## src/rtl/phase_sequencer.sv

```systemverilog
// Run/stop/step controller generating five non-overlapping phase clocks for the SIMPLE pipeline.
// Define PHASE_SEQ_BKPT_EN to enable the PC breakpoint comparator.
module phase_sequencer #(
    parameter int PHASE_HIGH = 1,
    parameter int PHASE_LOW  = 1,
    parameter int CNT_W      = 16
) (
    input  logic             clock,
    input  logic             reset,
    input  logic             exec,
    input  logic             step,
    input  logic             halt_in,
    input  logic [15:0]      pc,
    input  logic [15:0]      bkpt_addr,
    output logic             clockp1,
    output logic             clockp2,
    output logic             clockp3,
    output logic             clockp4,
    output logic             clockp5,
    output logic             running,
    output logic             halted,
    output logic             bkpt_hit,
    output logic [CNT_W-1:0] instr_count
);

    localparam int PMAX = (PHASE_HIGH > PHASE_LOW) ? PHASE_HIGH : PHASE_LOW;
    localparam int TW   = $clog2(PMAX) + 1;
    localparam logic [TW-1:0] HI_LAST = TW'(PHASE_HIGH - 1);
    localparam logic [TW-1:0] LO_LAST = TW'(PHASE_LOW - 1);

    typedef enum logic [1:0] {S_IDLE, S_RUN, S_STEP, S_HALTED} state_t;

    state_t            state, state_n;
    logic [2:0]        phase, phase_n;
    logic              high, high_n;
    logic [TW-1:0]     timer, timer_n;
    logic              stop_req, stop_n;
    logic              skip, skip_n;
    logic [CNT_W-1:0]  count_n;
    logic [4:0]        pclk, pclk_n;
    logic              running_n, halted_n, hit_n;
    logic              start_p1, bkpt_stop;

    always_ff @(posedge clock or posedge reset) begin
        if (reset) begin
            state       <= S_IDLE;
            phase       <= 3'd1;
            high        <= 1'b0;
            timer       <= '0;
            stop_req    <= 1'b0;
            skip        <= 1'b0;
            pclk        <= '0;
            running     <= 1'b0;
            halted      <= 1'b0;
            bkpt_hit    <= 1'b0;
            instr_count <= '0;
        end else begin
            state       <= state_n;
            phase       <= phase_n;
            high        <= high_n;
            timer       <= timer_n;
            stop_req    <= stop_n;
            skip        <= skip_n;
            pclk        <= pclk_n;
            running     <= running_n;
            halted      <= halted_n;
            bkpt_hit    <= hit_n;
            instr_count <= count_n;
        end
    end

    always_comb begin
        state_n  = state;
        phase_n  = phase;
        high_n   = high;
        timer_n  = timer;
        stop_n   = stop_req;
        skip_n   = skip;
        count_n  = instr_count;
        hit_n    = 1'b0;
        start_p1 = 1'b0;

        case (state)
            S_IDLE: begin
                if (exec) begin
                    state_n  = S_RUN;
                    start_p1 = 1'b1;
                end else if (step) begin
                    state_n  = S_STEP;
                    start_p1 = 1'b1;
                end
            end
            S_RUN, S_STEP: begin
                if (state == S_RUN && exec)
                    stop_n = 1'b1;
                if (high) begin
                    if (timer == HI_LAST) begin
                        high_n  = 1'b0;
                        timer_n = '0;
                    end else begin
                        timer_n = timer + 1'b1;
                    end
                end else if (timer != LO_LAST) begin
                    timer_n = timer + 1'b1;
                end else if (phase != 3'd5) begin
                    phase_n = phase + 3'd1;
                    high_n  = 1'b1;
                    timer_n = '0;
                end else begin
                    // Last low cycle of p5: retire, then pick the next state in the same edge.
                    count_n = instr_count + 1'b1;
                    phase_n = 3'd1;
                    timer_n = '0;
                    if (halt_in) begin
                        state_n = S_HALTED;
                        stop_n  = 1'b0;
                    end else if (state == S_STEP || stop_req || exec) begin
                        state_n = S_IDLE;
                        stop_n  = 1'b0;
                    end else begin
                        start_p1 = 1'b1;
                    end
                end
            end
            default: ;
        endcase

`ifdef PHASE_SEQ_BKPT_EN
        bkpt_stop = start_p1 && (state_n == S_RUN) && (pc == bkpt_addr) && !skip;
`else
        bkpt_stop = 1'b0;
`endif

        if (bkpt_stop) begin
            state_n = S_IDLE;
            stop_n  = 1'b0;
            phase_n = 3'd1;
            high_n  = 1'b0;
            timer_n = '0;
            skip_n  = 1'b1;
            hit_n   = 1'b1;
        end else if (start_p1) begin
            phase_n = 3'd1;
            high_n  = 1'b1;
            timer_n = '0;
            skip_n  = 1'b0;
        end

        running_n = (state_n == S_RUN) || (state_n == S_STEP);
        halted_n  = (state_n == S_HALTED);
        pclk_n    = (running_n && high_n) ? (5'd1 << (phase_n - 3'd1)) : 5'd0;
    end

`ifndef PHASE_SEQ_BKPT_EN
    logic unused_bkpt;
    assign unused_bkpt = ^{pc, bkpt_addr};
`endif

    assign clockp1 = pclk[0];
    assign clockp2 = pclk[1];
    assign clockp3 = pclk[2];
    assign clockp4 = pclk[3];
    assign clockp5 = pclk[4];

endmodule

```

## config.mk

```make
export PLATFORM = ihp-sg13g2
export DESIGN_NAME = phase_sequencer
export DESIGN_NICKNAME = d
export VERILOG_FILES = /design/src/rtl/phase_sequencer.sv
export SDC_FILE = /design/constraint.sdc
export NUM_CORES = 1
export LEC_CHECK = 0
export ABC_AREA = 1
export BUFFER_PORTS_ARGS = -buffer_cell sg13g2_buf_2
export CORE_UTILIZATION = 52
export DETAILED_ROUTE_END_ITERATION = 10
export PLACE_DENSITY = 0.95
export SLEW_MARGIN = 15
export SYNTH_ARGS = -nofsm -noshare
export SYNTH_HDL_FRONTEND = slang
export SYNTH_SLANG_ARGS = --single-unit
```

## constraint.sdc

```tcl
create_clock -name clock -period 2.36 [get_ports clock]
set_input_delay 0.236 -clock clock [delete_from_list [all_inputs] [get_ports clock]]
set_output_delay 0.236 -clock clock [all_outputs]
set_load 0.02 [all_outputs]
```

## ihp-sg13g2_excerpts/config.mk

```make
# Some lines of ihp-sg13g2/config.mk
# The design's config.mk overrides what is set with ?=.
export DONT_USE_CELLS += \
sg13g2_lgcp_1 \
sg13g2_sighold \
sg13g2_slgcp_1 \
sg13g2_dfrbp_2
export IO_PLACER_V ?= Metal2
export IO_PLACER_H ?= Metal3
export CORE_MARGIN ?= 17.5
export PLACE_DENSITY ?= 0.65
export MIN_ROUTING_LAYER    ?= Metal2
export MAX_ROUTING_LAYER    ?= Metal5
```

## ihp-sg13g2_excerpts/tech.lef

```lef
# Some lines of ihp-sg13g2/lef/sg13g2_tech.lef
LAYER Metal1
  TYPE ROUTING ;
  DIRECTION HORIZONTAL ;
  PITCH 0.42 ;
  WIDTH 0.16 ;
END Metal1
LAYER Metal2
  TYPE ROUTING ;
  DIRECTION VERTICAL ;
  PITCH 0.48 ;
  WIDTH 0.20 ;
END Metal2
LAYER Metal3
  TYPE ROUTING ;
  DIRECTION HORIZONTAL ;
  PITCH 0.42 ;
  WIDTH 0.20 ;
END Metal3
LAYER Metal4
  TYPE ROUTING ;
  DIRECTION VERTICAL ;
  PITCH 0.48 ;
  WIDTH 0.20 ;
END Metal4
LAYER Metal5
  TYPE ROUTING ;
  DIRECTION HORIZONTAL ;
  PITCH 0.42 ;
  WIDTH 0.20 ;
END Metal5
# Some lines of ihp-sg13g2/lef/sg13g2_stdcell.lef
SITE CoreSite
  CLASS CORE ;
  SIZE 0.48 BY 3.78 ;
END CoreSite
```

## ihp-sg13g2_excerpts/setRC.tcl

```tcl
# Some lines of ihp-sg13g2/setRC.tcl
# kohm/um and pF/um, for estimates until the routed wires are extracted.
set_layer_rc -layer Metal2 -resistance 2.53519E-03 -capacitance 1.69121E-04
set_layer_rc -layer Metal3 -resistance 1.54329E-03 -capacitance 1.82832E-04
set_layer_rc -layer Metal4 -resistance 6.31424E-04 -capacitance 1.66454E-04
set_layer_rc -layer Metal5 -resistance 6.84051E-04 -capacitance 8.57431E-05
set_wire_rc -signal -resistance 2.07259E-03 -capacitance 1.73072E-04
set_wire_rc -clock -resistance 2.48603E-03 -capacitance 1.44812E-04
```

## ihp-sg13g2_excerpts/cells.lib

```liberty
/* Parts of the Liberty data used for synthesis and timing (excerpt, values as in the source).
   Cells: for some kinds of gate, the type with the most instances after synthesis of the first run.
   Some cells of the worst setup path after synthesis of the first run are included. Some of that
   path's arcs have their delay table, with only the index points near the path's slews and loads.
   Where several tables fit an arc's edges, the slowest sets its delay; tables that set no delay on
   this path are left out. The other tables are samples, cut to their first index points. Everything
   else is left out. */
/* ihp-sg13g2/lib/sg13g2_stdcell_typ_1p20V_25C.lib */
library (sg13g2_stdcell_typ_1p20V_25C) {
  delay_model : table_lookup;
  capacitive_load_unit (1,pf);
  leakage_power_unit : "1pW";
  time_unit : "1ns";
  voltage_unit : "1V";
  nom_temperature : 25;
  nom_voltage : 1.2;
  operating_conditions (sg13g2_stdcell_typ_1p20V_25C) {
    process : 1;
    temperature : 25;
    voltage : 1.2;
  }
  lu_table_template (TIMING_DELAY_7x7ds1) {
    variable_1 : input_net_transition;
    variable_2 : total_output_net_capacitance;
  }
  power_lut_template (passive_POWER_7x1ds1) {
    variable_1 : input_transition_time;
  }
  cell (sg13g2_dfrbpq_1) {
    area : 48.9888;
    cell_leakage_power : 510.516;
    pin (Q) {
      direction : "output";
      function : "IQ";
      timing () {
        related_pin : "CLK";
        timing_sense : non_unate;
        timing_type : rising_edge;
        cell_rise (TIMING_DELAY_7x7ds1) {
          index_1 ("0.0186, 0.0966");
          index_2 ("0.001, 0.0234, 0.039");
          values ( \
            "0.156312, 0.221556, 0.264872", \
            "0.193883, 0.259702, 0.303134" \
          );
        }
      }
    }
    pin (CLK) {
      direction : "input";
      capacitance : 0.00276968;
      internal_power () {
        rise_power (passive_POWER_7x1ds1) {
          index_1 ("0.0186, 0.0966, 0.174");
          values ( \
            "0.0110468, 0.0106605, 0.0106869" \
          );
        }
      }
    }
    pin (D) {
      direction : "input";
      capacitance : 0.00141962;
    }
    pin (RESET_B) {
      direction : "input";
      capacitance : 0.00508666;
    }
    ff (IQ,IQN) {
      clear : "RESET_B'";
      clocked_on : "CLK";
      next_state : "D";
    }
  }
  cell (sg13g2_inv_1) {
    area : 5.4432;
    cell_leakage_power : 63.0032;
    pin (Y) {
      direction : "output";
      function : "!(A)";
      timing () {
        related_pin : "A";
        timing_sense : negative_unate;
        timing_type : combinational;
        cell_fall (TIMING_DELAY_7x7ds1) {
          index_1 ("0.0966, 0.174");
          index_2 ("0.001, 0.0234");
          values ( \
            "0.0396842, 0.11785", \
            "0.0504068, 0.151895" \
          );
        }
      }
    }
    pin (A) {
      direction : "input";
      capacitance : 0.00286745;
    }
  }
  cell (sg13g2_nand2_1) {
    area : 7.2576;
    cell_leakage_power : 81.2456;
    pin (Y) {
      direction : "output";
      function : "!(A*B)";
    }
    pin (A) {
      direction : "input";
      capacitance : 0.00288593;
    }
    pin (B) {
      direction : "input";
      capacitance : 0.00297812;
    }
  }
  cell (sg13g2_nand4_1) {
    area : 10.8864;
    pin (Y) {
      direction : "output";
      function : "!(A*B*C*D)";
      timing () {
        related_pin : "D";
        timing_sense : negative_unate;
        timing_type : combinational;
        cell_fall (TIMING_DELAY_7x7ds1) {
          index_1 ("0.0186, 0.0966");
          index_2 ("0.001, 0.0234, 0.039");
          values ( \
            "0.0829563, 0.26089, 0.383439", \
            "0.108794, 0.289985, 0.412895" \
          );
        }
      }
    }
    pin (A) {
      direction : "input";
      capacitance : 0.00287103;
    }
    pin (B) {
      direction : "input";
      capacitance : 0.00301034;
    }
    pin (C) {
      direction : "input";
      capacitance : 0.00302907;
    }
    pin (D) {
      direction : "input";
      capacitance : 0.00299934;
    }
  }
  cell (sg13g2_nor3_1) {
    area : 9.072;
    pin (Y) {
      direction : "output";
      function : "!(A+B+C)";
      timing () {
        related_pin : "A";
        timing_sense : negative_unate;
        timing_type : combinational;
        cell_rise (TIMING_DELAY_7x7ds1) {
          index_1 ("0.0186, 0.0966");
          index_2 ("0.001, 0.0234, 0.039");
          values ( \
            "0.0767666, 0.275602, 0.412142", \
            "0.10234, 0.302984, 0.439952" \
          );
        }
      }
    }
    pin (A) {
      direction : "input";
      capacitance : 0.00301098;
    }
    pin (B) {
      direction : "input";
      capacitance : 0.00302226;
    }
    pin (C) {
      direction : "input";
      capacitance : 0.00289876;
    }
  }
  cell (sg13g2_xnor2_1) {
    area : 14.5152;
    pin (Y) {
      direction : "output";
      function : "!(A^B)";
      timing () {
        related_pin : "B";
        timing_sense : positive_unate;
        timing_type : combinational;
        when : "A";
        cell_fall (TIMING_DELAY_7x7ds1) {
          index_1 ("0.0186, 0.0966, 0.174");
          index_2 ("0.001, 0.0234, 0.039");
          values ( \
            "0.0719399, 0.16319, 0.226812", \
            "0.103958, 0.197621, 0.261463", \
            "0.124748, 0.219568, 0.283388" \
          );
        }
      }
    }
    pin (A) {
      direction : "input";
      capacitance : 0.00562179;
    }
    pin (B) {
      direction : "input";
      capacitance : 0.00508831;
    }
  }
}
```

Use of the excerpt's cells after synthesis of the first run

Instances and area:

| cell type        | number | area (sq um) |
|---|---|---|
| dfrbpq_1         | 30     | 1469.7 |
| nand2_1          | 25     | 181.4 |
| inv_1            | 25     | 136.1 |
| nor3_1           | 9      | 81.6 |
| xnor2_1          | 7      | 101.6 |
| nand4_1          | 4      | 43.5 |
| other types (18) | 50     | 489.9 |
| all cells        | 150    | 2503.9 |

Worst setup path after synthesis of the first run, arc by arc

Ideal clock, no wire load.

Kind: flip-flop to flip-flop
Clock arrival at the launching flip-flop: 0.0000 ns

Arc by arc:

| cell type | arc    | edges      | input transition (ns) | fanout | output load (pF) | cell delay (ns) |
|---|---|---|---|---|---|---|
| dfrbpq_1  | CLK->Q | rise->rise | 0.0000                | 4      | 0.0317           | 0.2354 |
| inv_1     | A->Y   | rise->fall | 0.1363                | 3      | 0.0094           | 0.0789 |
| nor3_1    | A->Y   | fall->rise | 0.0563                | 1      | 0.0031           | 0.1080 |
| nand4_1   | D->Y   | rise->fall | 0.0833                | 5      | 0.0192           | 0.2512 |
| nor3_2    | C->Y   | fall->rise | 0.2467                | 5      | 0.0166           | 0.1778 |
| nand4_1   | A->Y   | rise->fall | 0.1675                | 2      | 0.0073           | 0.1564 |
| xnor2_1   | B->Y   | fall->fall | 0.1361                | 1      | 0.0014           | 0.1164 |

Arrival time: 1.1241 ns
Required time: 2.2357 ns
Setup slack: 1.1116 ns

==> impl_metrics.tcl, run 1 <==
set metrics [dict create \
    final_util_pct 64.46 \
    fp-row-count 17 \
    synth-seq-cells 30 \
    layout_commonest_cell "buf_2" \
    timing.slew.headroom_pct 86.58 \
    synthSimpleGateAreaFrac_pct 23.41 \
    antenna_found_initial 0 \
    htreeDepth 3 \
    crit_type "reg2reg" \
    switchingPower_mw 0.1134 \
    intPower_mw 0.7518 \
    clockBufferDepth 2 \
    taps 0 \
    start_util_pct 56.37 \
    final_nets 228 \
    tns_ns 0 \
    synth_comb_area_leader "simple AND/OR/NAND/NOR gates" \
    p_sw_share_pct 13.11 \
    hold_buffers 0 \
    clk_latency_ns 0.22 \
    yosys.area.top_type_share_pct 58.70 \
    yosys_warnings 1 \
    dr.pass1.iters 4 \
    synth_compound_area_share_pct 5.072 \
    synthXorXnorAreaFrac_pct 6.377 \
    setup_viol 0 \
    power_frac_comb_pct 1.3 \
    hp-start "halt_in" \
    dieArea_um2 10900 \
    die-height_um 104.4 \
    wl_per_cell_um 19.95 \
    cts_resized 0 \
    cts_root_buffer "buf_2" \
    track_usage_pct 5.433 \
    hold_path_class "in2reg" \
    avgSynthCellArea_um2 16.69 \
    ir_drop_uv 1496 \
    fin_crit_ns 1.458 \
    clk_pin_slew_ns 0.05 \
    crit_path_start "phase[2]" \
    grt_overflow 0 \
    drive_above_1_share_pct 22.51 \
    grt_pass1_vias 1082 \
    wirelength_mm 3.811 \
    via_count 1085 \
    synth.distinct_cells 24 \
    cts_setup_buffers 0 \
    worstPathMaxFanout 5 \
    place_congestion 0.4992 \
    crit_path_end_kind "flop" \
    finalHoldViolations 0 \
    drv_fanout 0 \
    core_um2 4442 \
    syn_nets 187 \
    drt-initial-drc-count 102 \
    cp.required_ns 2.46 \
    final_cell_mix "buf_2, dfrbpq_1, inv_1" \
    cts_buffers 9 \
    diodes 0 \
    status "finished, final reports clean" \
    synth_mux_area_share_pct 0 \
    cp.arrival_ns 1.56 \
    maxCapViolations 0 \
    fin_crit_sh_pct 61.76 \
    r2r-start "phase[2]" \
    clock.fmax_ghz 0.6860 \
    skew_ns 0.006445 \
    grt_pass1_wl_mm 6.602 \
    syn_area_um2 2504 \
    area_growth_pct 14.35 \
    power_density_nw_per_um2 302.3 \
    power_frac_clock_pct 21.0 \
    p_leak_nw 116.6 \
    drc_errors 0 \
    synth_area_leaders "dfrbpq_1, nand2_1, inv_1, xnor2_1, nor3_1" \
    via_per_inst 5.681 \
    grt_max_degree 9 \
    rsz0062_at_grt "no" \
    boundaryPins 61 \
    yosys.area.top_type "dfrbpq_1" \
    cts_tree "built" \
    synth_cells 150 \
    antenna_left 0 \
    max_slew.worst_pin.slew_ns 0.3366 \
    hpwl_mm 3.063 \
    portBuffers 27 \
    worstSetupStartpointType "flop" \
    cts.sinks 30 \
    final_max_slew_viol_count 0 \
    die_w_um 104.4 \
    seqPwrFrac_pct 77.7 \
    ys_seq_area_share_pct 58.70 \
]
## path summary, 6_finish.rpt
| kind | to | slack (ns) | cells after the start |
|---|---|---|---|
| setup / recovery | instr_count[15] | 0.90 | 6 |
| hold reg to reg | instr_count[15] | 0.28 | 1 |
| setup reg to reg | instr_count[15] | 0.90 | 6 |
| min in group asynchronous | instr_count[6] | 0.33 | 2 |
| hold / removal | state[1] | 0.27 | 3 |
| max in group asynchronous | high | 1.56 | 4 |
## layout make-up
| type | count | area (um^2) |
|---|---|---|
| clock buffer | 9 | 81.65 |
| multi-input combinational | 92 | 872.7 |
| clock inverter | 2 | 10.89 |
| inverter | 26 | 147.0 |
| sequential | 30 | 1470 |
| timing repair buffer | 31 | 274.0 |
| fill | 205 | 1579 |
| tie | 1 | 7.258 |
## registers in the layout, indices dropped and copies added (netlist names)
register and cells:
instr_count 16, state 2, running 1, stop_req 1, pclk 5, high 1
halted 1, phase 3
## worst max-delay path, cell delays in order, from the launching register on
cell and delay (ns):
dfrbpq_1 0.23, inv_4 0.04, nor3_2 0.15, nand4_1 0.35, nor3_2 0.23, nand4_1 0.20
xnor2_1 0.13
## per-layer routing
layer	track usage, %	routed length, um	vias up	part of all wire [%]
Metal5	0	0	-	0
Metal4	0	89	0	2.3
Metal3	8.412	1693	24	44
Metal2	14.02	2028	488	53
Metal1	-	-	573	-
## power groups by stage
stage / sequential, mW / combinational (mW) / clock (mW)
6_report: 0.672 / 0.0114 / 0.182
5_1_grt: 0.670 / 0.0126 / 0.214
2_1_floorplan: 0.682 / 0.00606 / 0
3_5_place_dp: 0.681 / 0.0114 / 0
3_3_place_gp: 0.681 / 0.0110 / 0
4_1_cts: 0.672 / 0.0114 / 0.189
## cell usage after synthesis, drive strengths merged
library cell  instances
buf                   1
nor3                 11
nand4                 4
a21oi                 8
xor2                  4
nand2b                2
and2                  1
inv                  26
dfrbpq               30
or2                   1
o21ai                 6
tielo                 1
nor2b                 6
nor2                  8
nand3                 6
and3                  1
nand2                26
xnor2                 7
nor4                  1
## logic make-up (layout without fill, tap and decap cells)
family	Yosys count	count (layout)
AO/OA/AOI/OAI	14	14
flip-flops	30	30
buffers and inverters	27	68
XOR/XNOR	11	11
AND/OR/NAND/NOR	67	67
other	1	1
## metrics by stage
| step | cell area, um^2 | setup slack, ns | hold slack, ns | instances | power, mW |
|---|---|---|---|---|---|
| after global placement | 2771 | 1.001 | 0.2735 | 180 | 0.6924 |
| after floorplan | 2504 | 1.112 | 0.3204 | 150 | 0.6876 |
| after CTS | 2863 | 0.8883 | 0.2532 | 191 | 0.8719 |
| after detailed placement | 2771 | 0.9143 | 0.2743 | 180 | 0.6928 |
| final | 2863 | 0.9024 | 0.2679 | 191 | 0.8654 |
| after global routing | 2863 | 0.7277 | 0.2515 | 191 | 0.8965 |
Power figures use the tool's default switching activity.
==> inputs of run 2 (changes only) <==
--- a/config.mk
+++ b/config.mk
@@ -7,9 +7,9 @@
 export LEC_CHECK = 0
 export ABC_AREA = 1
 export BUFFER_PORTS_ARGS = -buffer_cell sg13g2_buf_2
-export CORE_UTILIZATION = 52
+export CORE_UTILIZATION = 44
 export DETAILED_ROUTE_END_ITERATION = 10
-export PLACE_DENSITY = 0.95
+export PLACE_DENSITY = 0.88
 export SLEW_MARGIN = 15
 export SYNTH_ARGS = -nofsm -noshare
 export SYNTH_HDL_FRONTEND = slang
==> constraint.sdc (replaced) <==
create_clock -name clock -period 1.3 [get_ports clock]
set_input_delay 0.13 -clock clock [delete_from_list [all_inputs] [get_ports clock]]
set_output_delay 0.13 -clock clock [all_outputs]
set_load 0.02 [all_outputs]
==> impl_metrics.tcl, run 2 (synthesized netlist as in run 1, its figures left out) <==
set metrics [dict create \
    status "finished, final reports clean" \
    skew_ns 0.003353 \
    dieArea_um2 12200 \
    metal4WireLength_um 135 \
    wl_per_cell_um 21.06 \
    top_register "instr_count" \
    via_count 1085 \
    track_usage_pct 5.124 \
    setup_viol 0 \
    final_max_slew_viol_count 0 \
    hold_buffers 0 \
    cp_cell_sequence "inv_4 -> nor3_2 -> buf_2 -> inv_2 -> nor2_2 -> a21oi_1 -> nand3_1 -> nand3_1 -> buf_4 -> nor3_1" \
    clockBufferDepth 2 \
    taps 0 \
    crit_type "reg2reg" \
    clk_latency_ns 0.21 \
    hp-start "exec" \
    regToRegSetupSlack_ns 0.06 \
    layout_commonest_cell "buf_2" \
    cts_buffers 9 \
    clock.fmax_ghz 0.8038 \
    drive_above_1_share_pct 29.80 \
    fin_crit_ns 1.244 \
    antenna_left 0 \
    area_growth_pct 20.80 \
    die-height_um 110.4 \
    cts_tree "built" \
    timing.slew.headroom_pct 91.31 \
    cp.arrival_ns 1.32 \
    post-route-cell-area_um2 3025 \
    rr_worst_depth 10 \
    wl_metal2_mm 2.476 \
    p_leak_nw 165.4 \
    dr.pass1.iters 4 \
    worstSetupStartpointType "flop" \
    drv_fanout 0 \
    drt-initial-drc-count 75 \
    total_power_mw 1.713 \
    place_congestion 0.4542 \
    rsz0062_at_grt "yes" \
    cp.required_ns 1.37 \
    diodes 0 \
    antenna_found_initial 0 \
    ir_drop_uv 3748 \
    crit_family "simple AND/OR/NAND/NOR gates" \
    final_nets 235 \
    wirelength_mm 4.169 \
    max_slew.worst_pin.slew_ns 0.2179 \
    final_cell_mix "buf_2, inv_1, dfrbpq_1" \
    worstPathMaxFanout 4 \
    reg_top3 "instr_count (16), pclk (5), phase (3)" \
    nFillCells 286 \
    critical-path-max-stage-delay_ns 0.21 \
    maxCapViolations 0 \
    grt_pass1_vias 1105 \
    dr_wl_metal3_mm 1.557 \
    cp.buffers_inverters 4 \
    grt_pass1_wl_mm 6.703 \
    placed_area_um2 2800 \
    start_util_pct 46.56 \
    drc_errors 0 \
    largest_register_ffs 16 \
    power_density_nw_per_um2 566.5 \
    hold_path_class "in2reg" \
    htreeDepth 3 \
    crit_slowest_cell "dfrbpq_2" \
    r2r-start "phase[2]" \
    worst_hold_slack_ns 0.1742 \
    reg2reg_to "pclk[0]" \
    worstHoldPathCells 3 \
    grt_overflow 0 \
    finalHoldViolations 0 \
    final_util_pct 56.24 \
    boundaryPins 61 \
    portBuffers 27 \
    via_per_inst 5.480 \
    cts_root_buffer "buf_4" \
    fin_crit_sh_pct 95.70 \
    min_to "state[0]" \
    fp-row-count 19 \
    grt_max_degree 9 \
    core_um2 5378 \
    path_common_cell "nand3_1" \
    hpwl_mm 3.154 \
    crit_path_end_kind "flop" \
    die_w_um 110.4 \
    clk_pin_slew_ns 0.04 \
    cts.sinks 30 \
]
## run 2: cell count changes in the layout (fill, tap and decap cells not counted), sizes merged
cell and change:
buf +7
## run 2: routing by layer
layer	track usage, %	up-vias	share of wire, %
Metal1	-	593	-
Metal5	0	-	0
Metal4	0	0	3.2
Metal3	6.570	22	37
Metal2	15.08	470	59
## run 2: worst max-delay path by stage
stage / startpoint / to / slack, ns / cells after the start
after floorplan: instr_count[1] / instr_count[15] / 0.05 / 6
after global placement: phase[2] / pclk[3] / 0.08 / 10
after detailed placement: phase[2] / pclk[2] / 0.008 / 10
after CTS: phase[2] / pclk[0] / 0.006 / 10
after global routing: phase[2] / pclk[4] / -0.03 / 10
final: phase[2] / pclk[0] / 0.06 / 10
## run 2: tightest hold or removal path, delay by kind of cell
kind,cells,cell delay [ns]
buf+inv,1,0.06
simple gates,2,0.13
## run 2: layout make-up
type / count / area [um^2] / area share, %
timing repair buffer: 38 / 333.9 / 11.04
clock buffer: 9 / 130.6 / 4.319
tie: 1 / 7.258 / 0.2400
multi-input combinational: 92 / 912.6 / 30.17
clock inverter: 2 / 10.89 / 0.3599
inverter: 26 / 150.6 / 4.979
sequential: 30 / 1479 / 48.89
## run 2: power by group
group	total, mW	internal [mW]	switching [mW]
logic	0.0207	0.00508	0.0156
clock network	0.468	0.257	0.211
registers	1.23	1.22	0
## run 2: per-stage QoR
stage	worst slack (ns)	setup TNS, ns	cells
3_3_place_gp	0.08417	0	184
2_1_floorplan	0.05161	0	150
3_5_place_dp	0.007567	0	184
6_report	0.05593	0	198
5_1_grt	-0.02881	-0.1403	198
4_1_cts	0.006133	0	195
## run 2: repair_timing
| action | in CTS | in global routing |
|---|---|---|
| gates resized for setup | 1 | 14 |
| setup endpoints to repair | 1 | 10 |
| pin swaps | 0 | 5 |
| setup buffers | 0 | 3 |
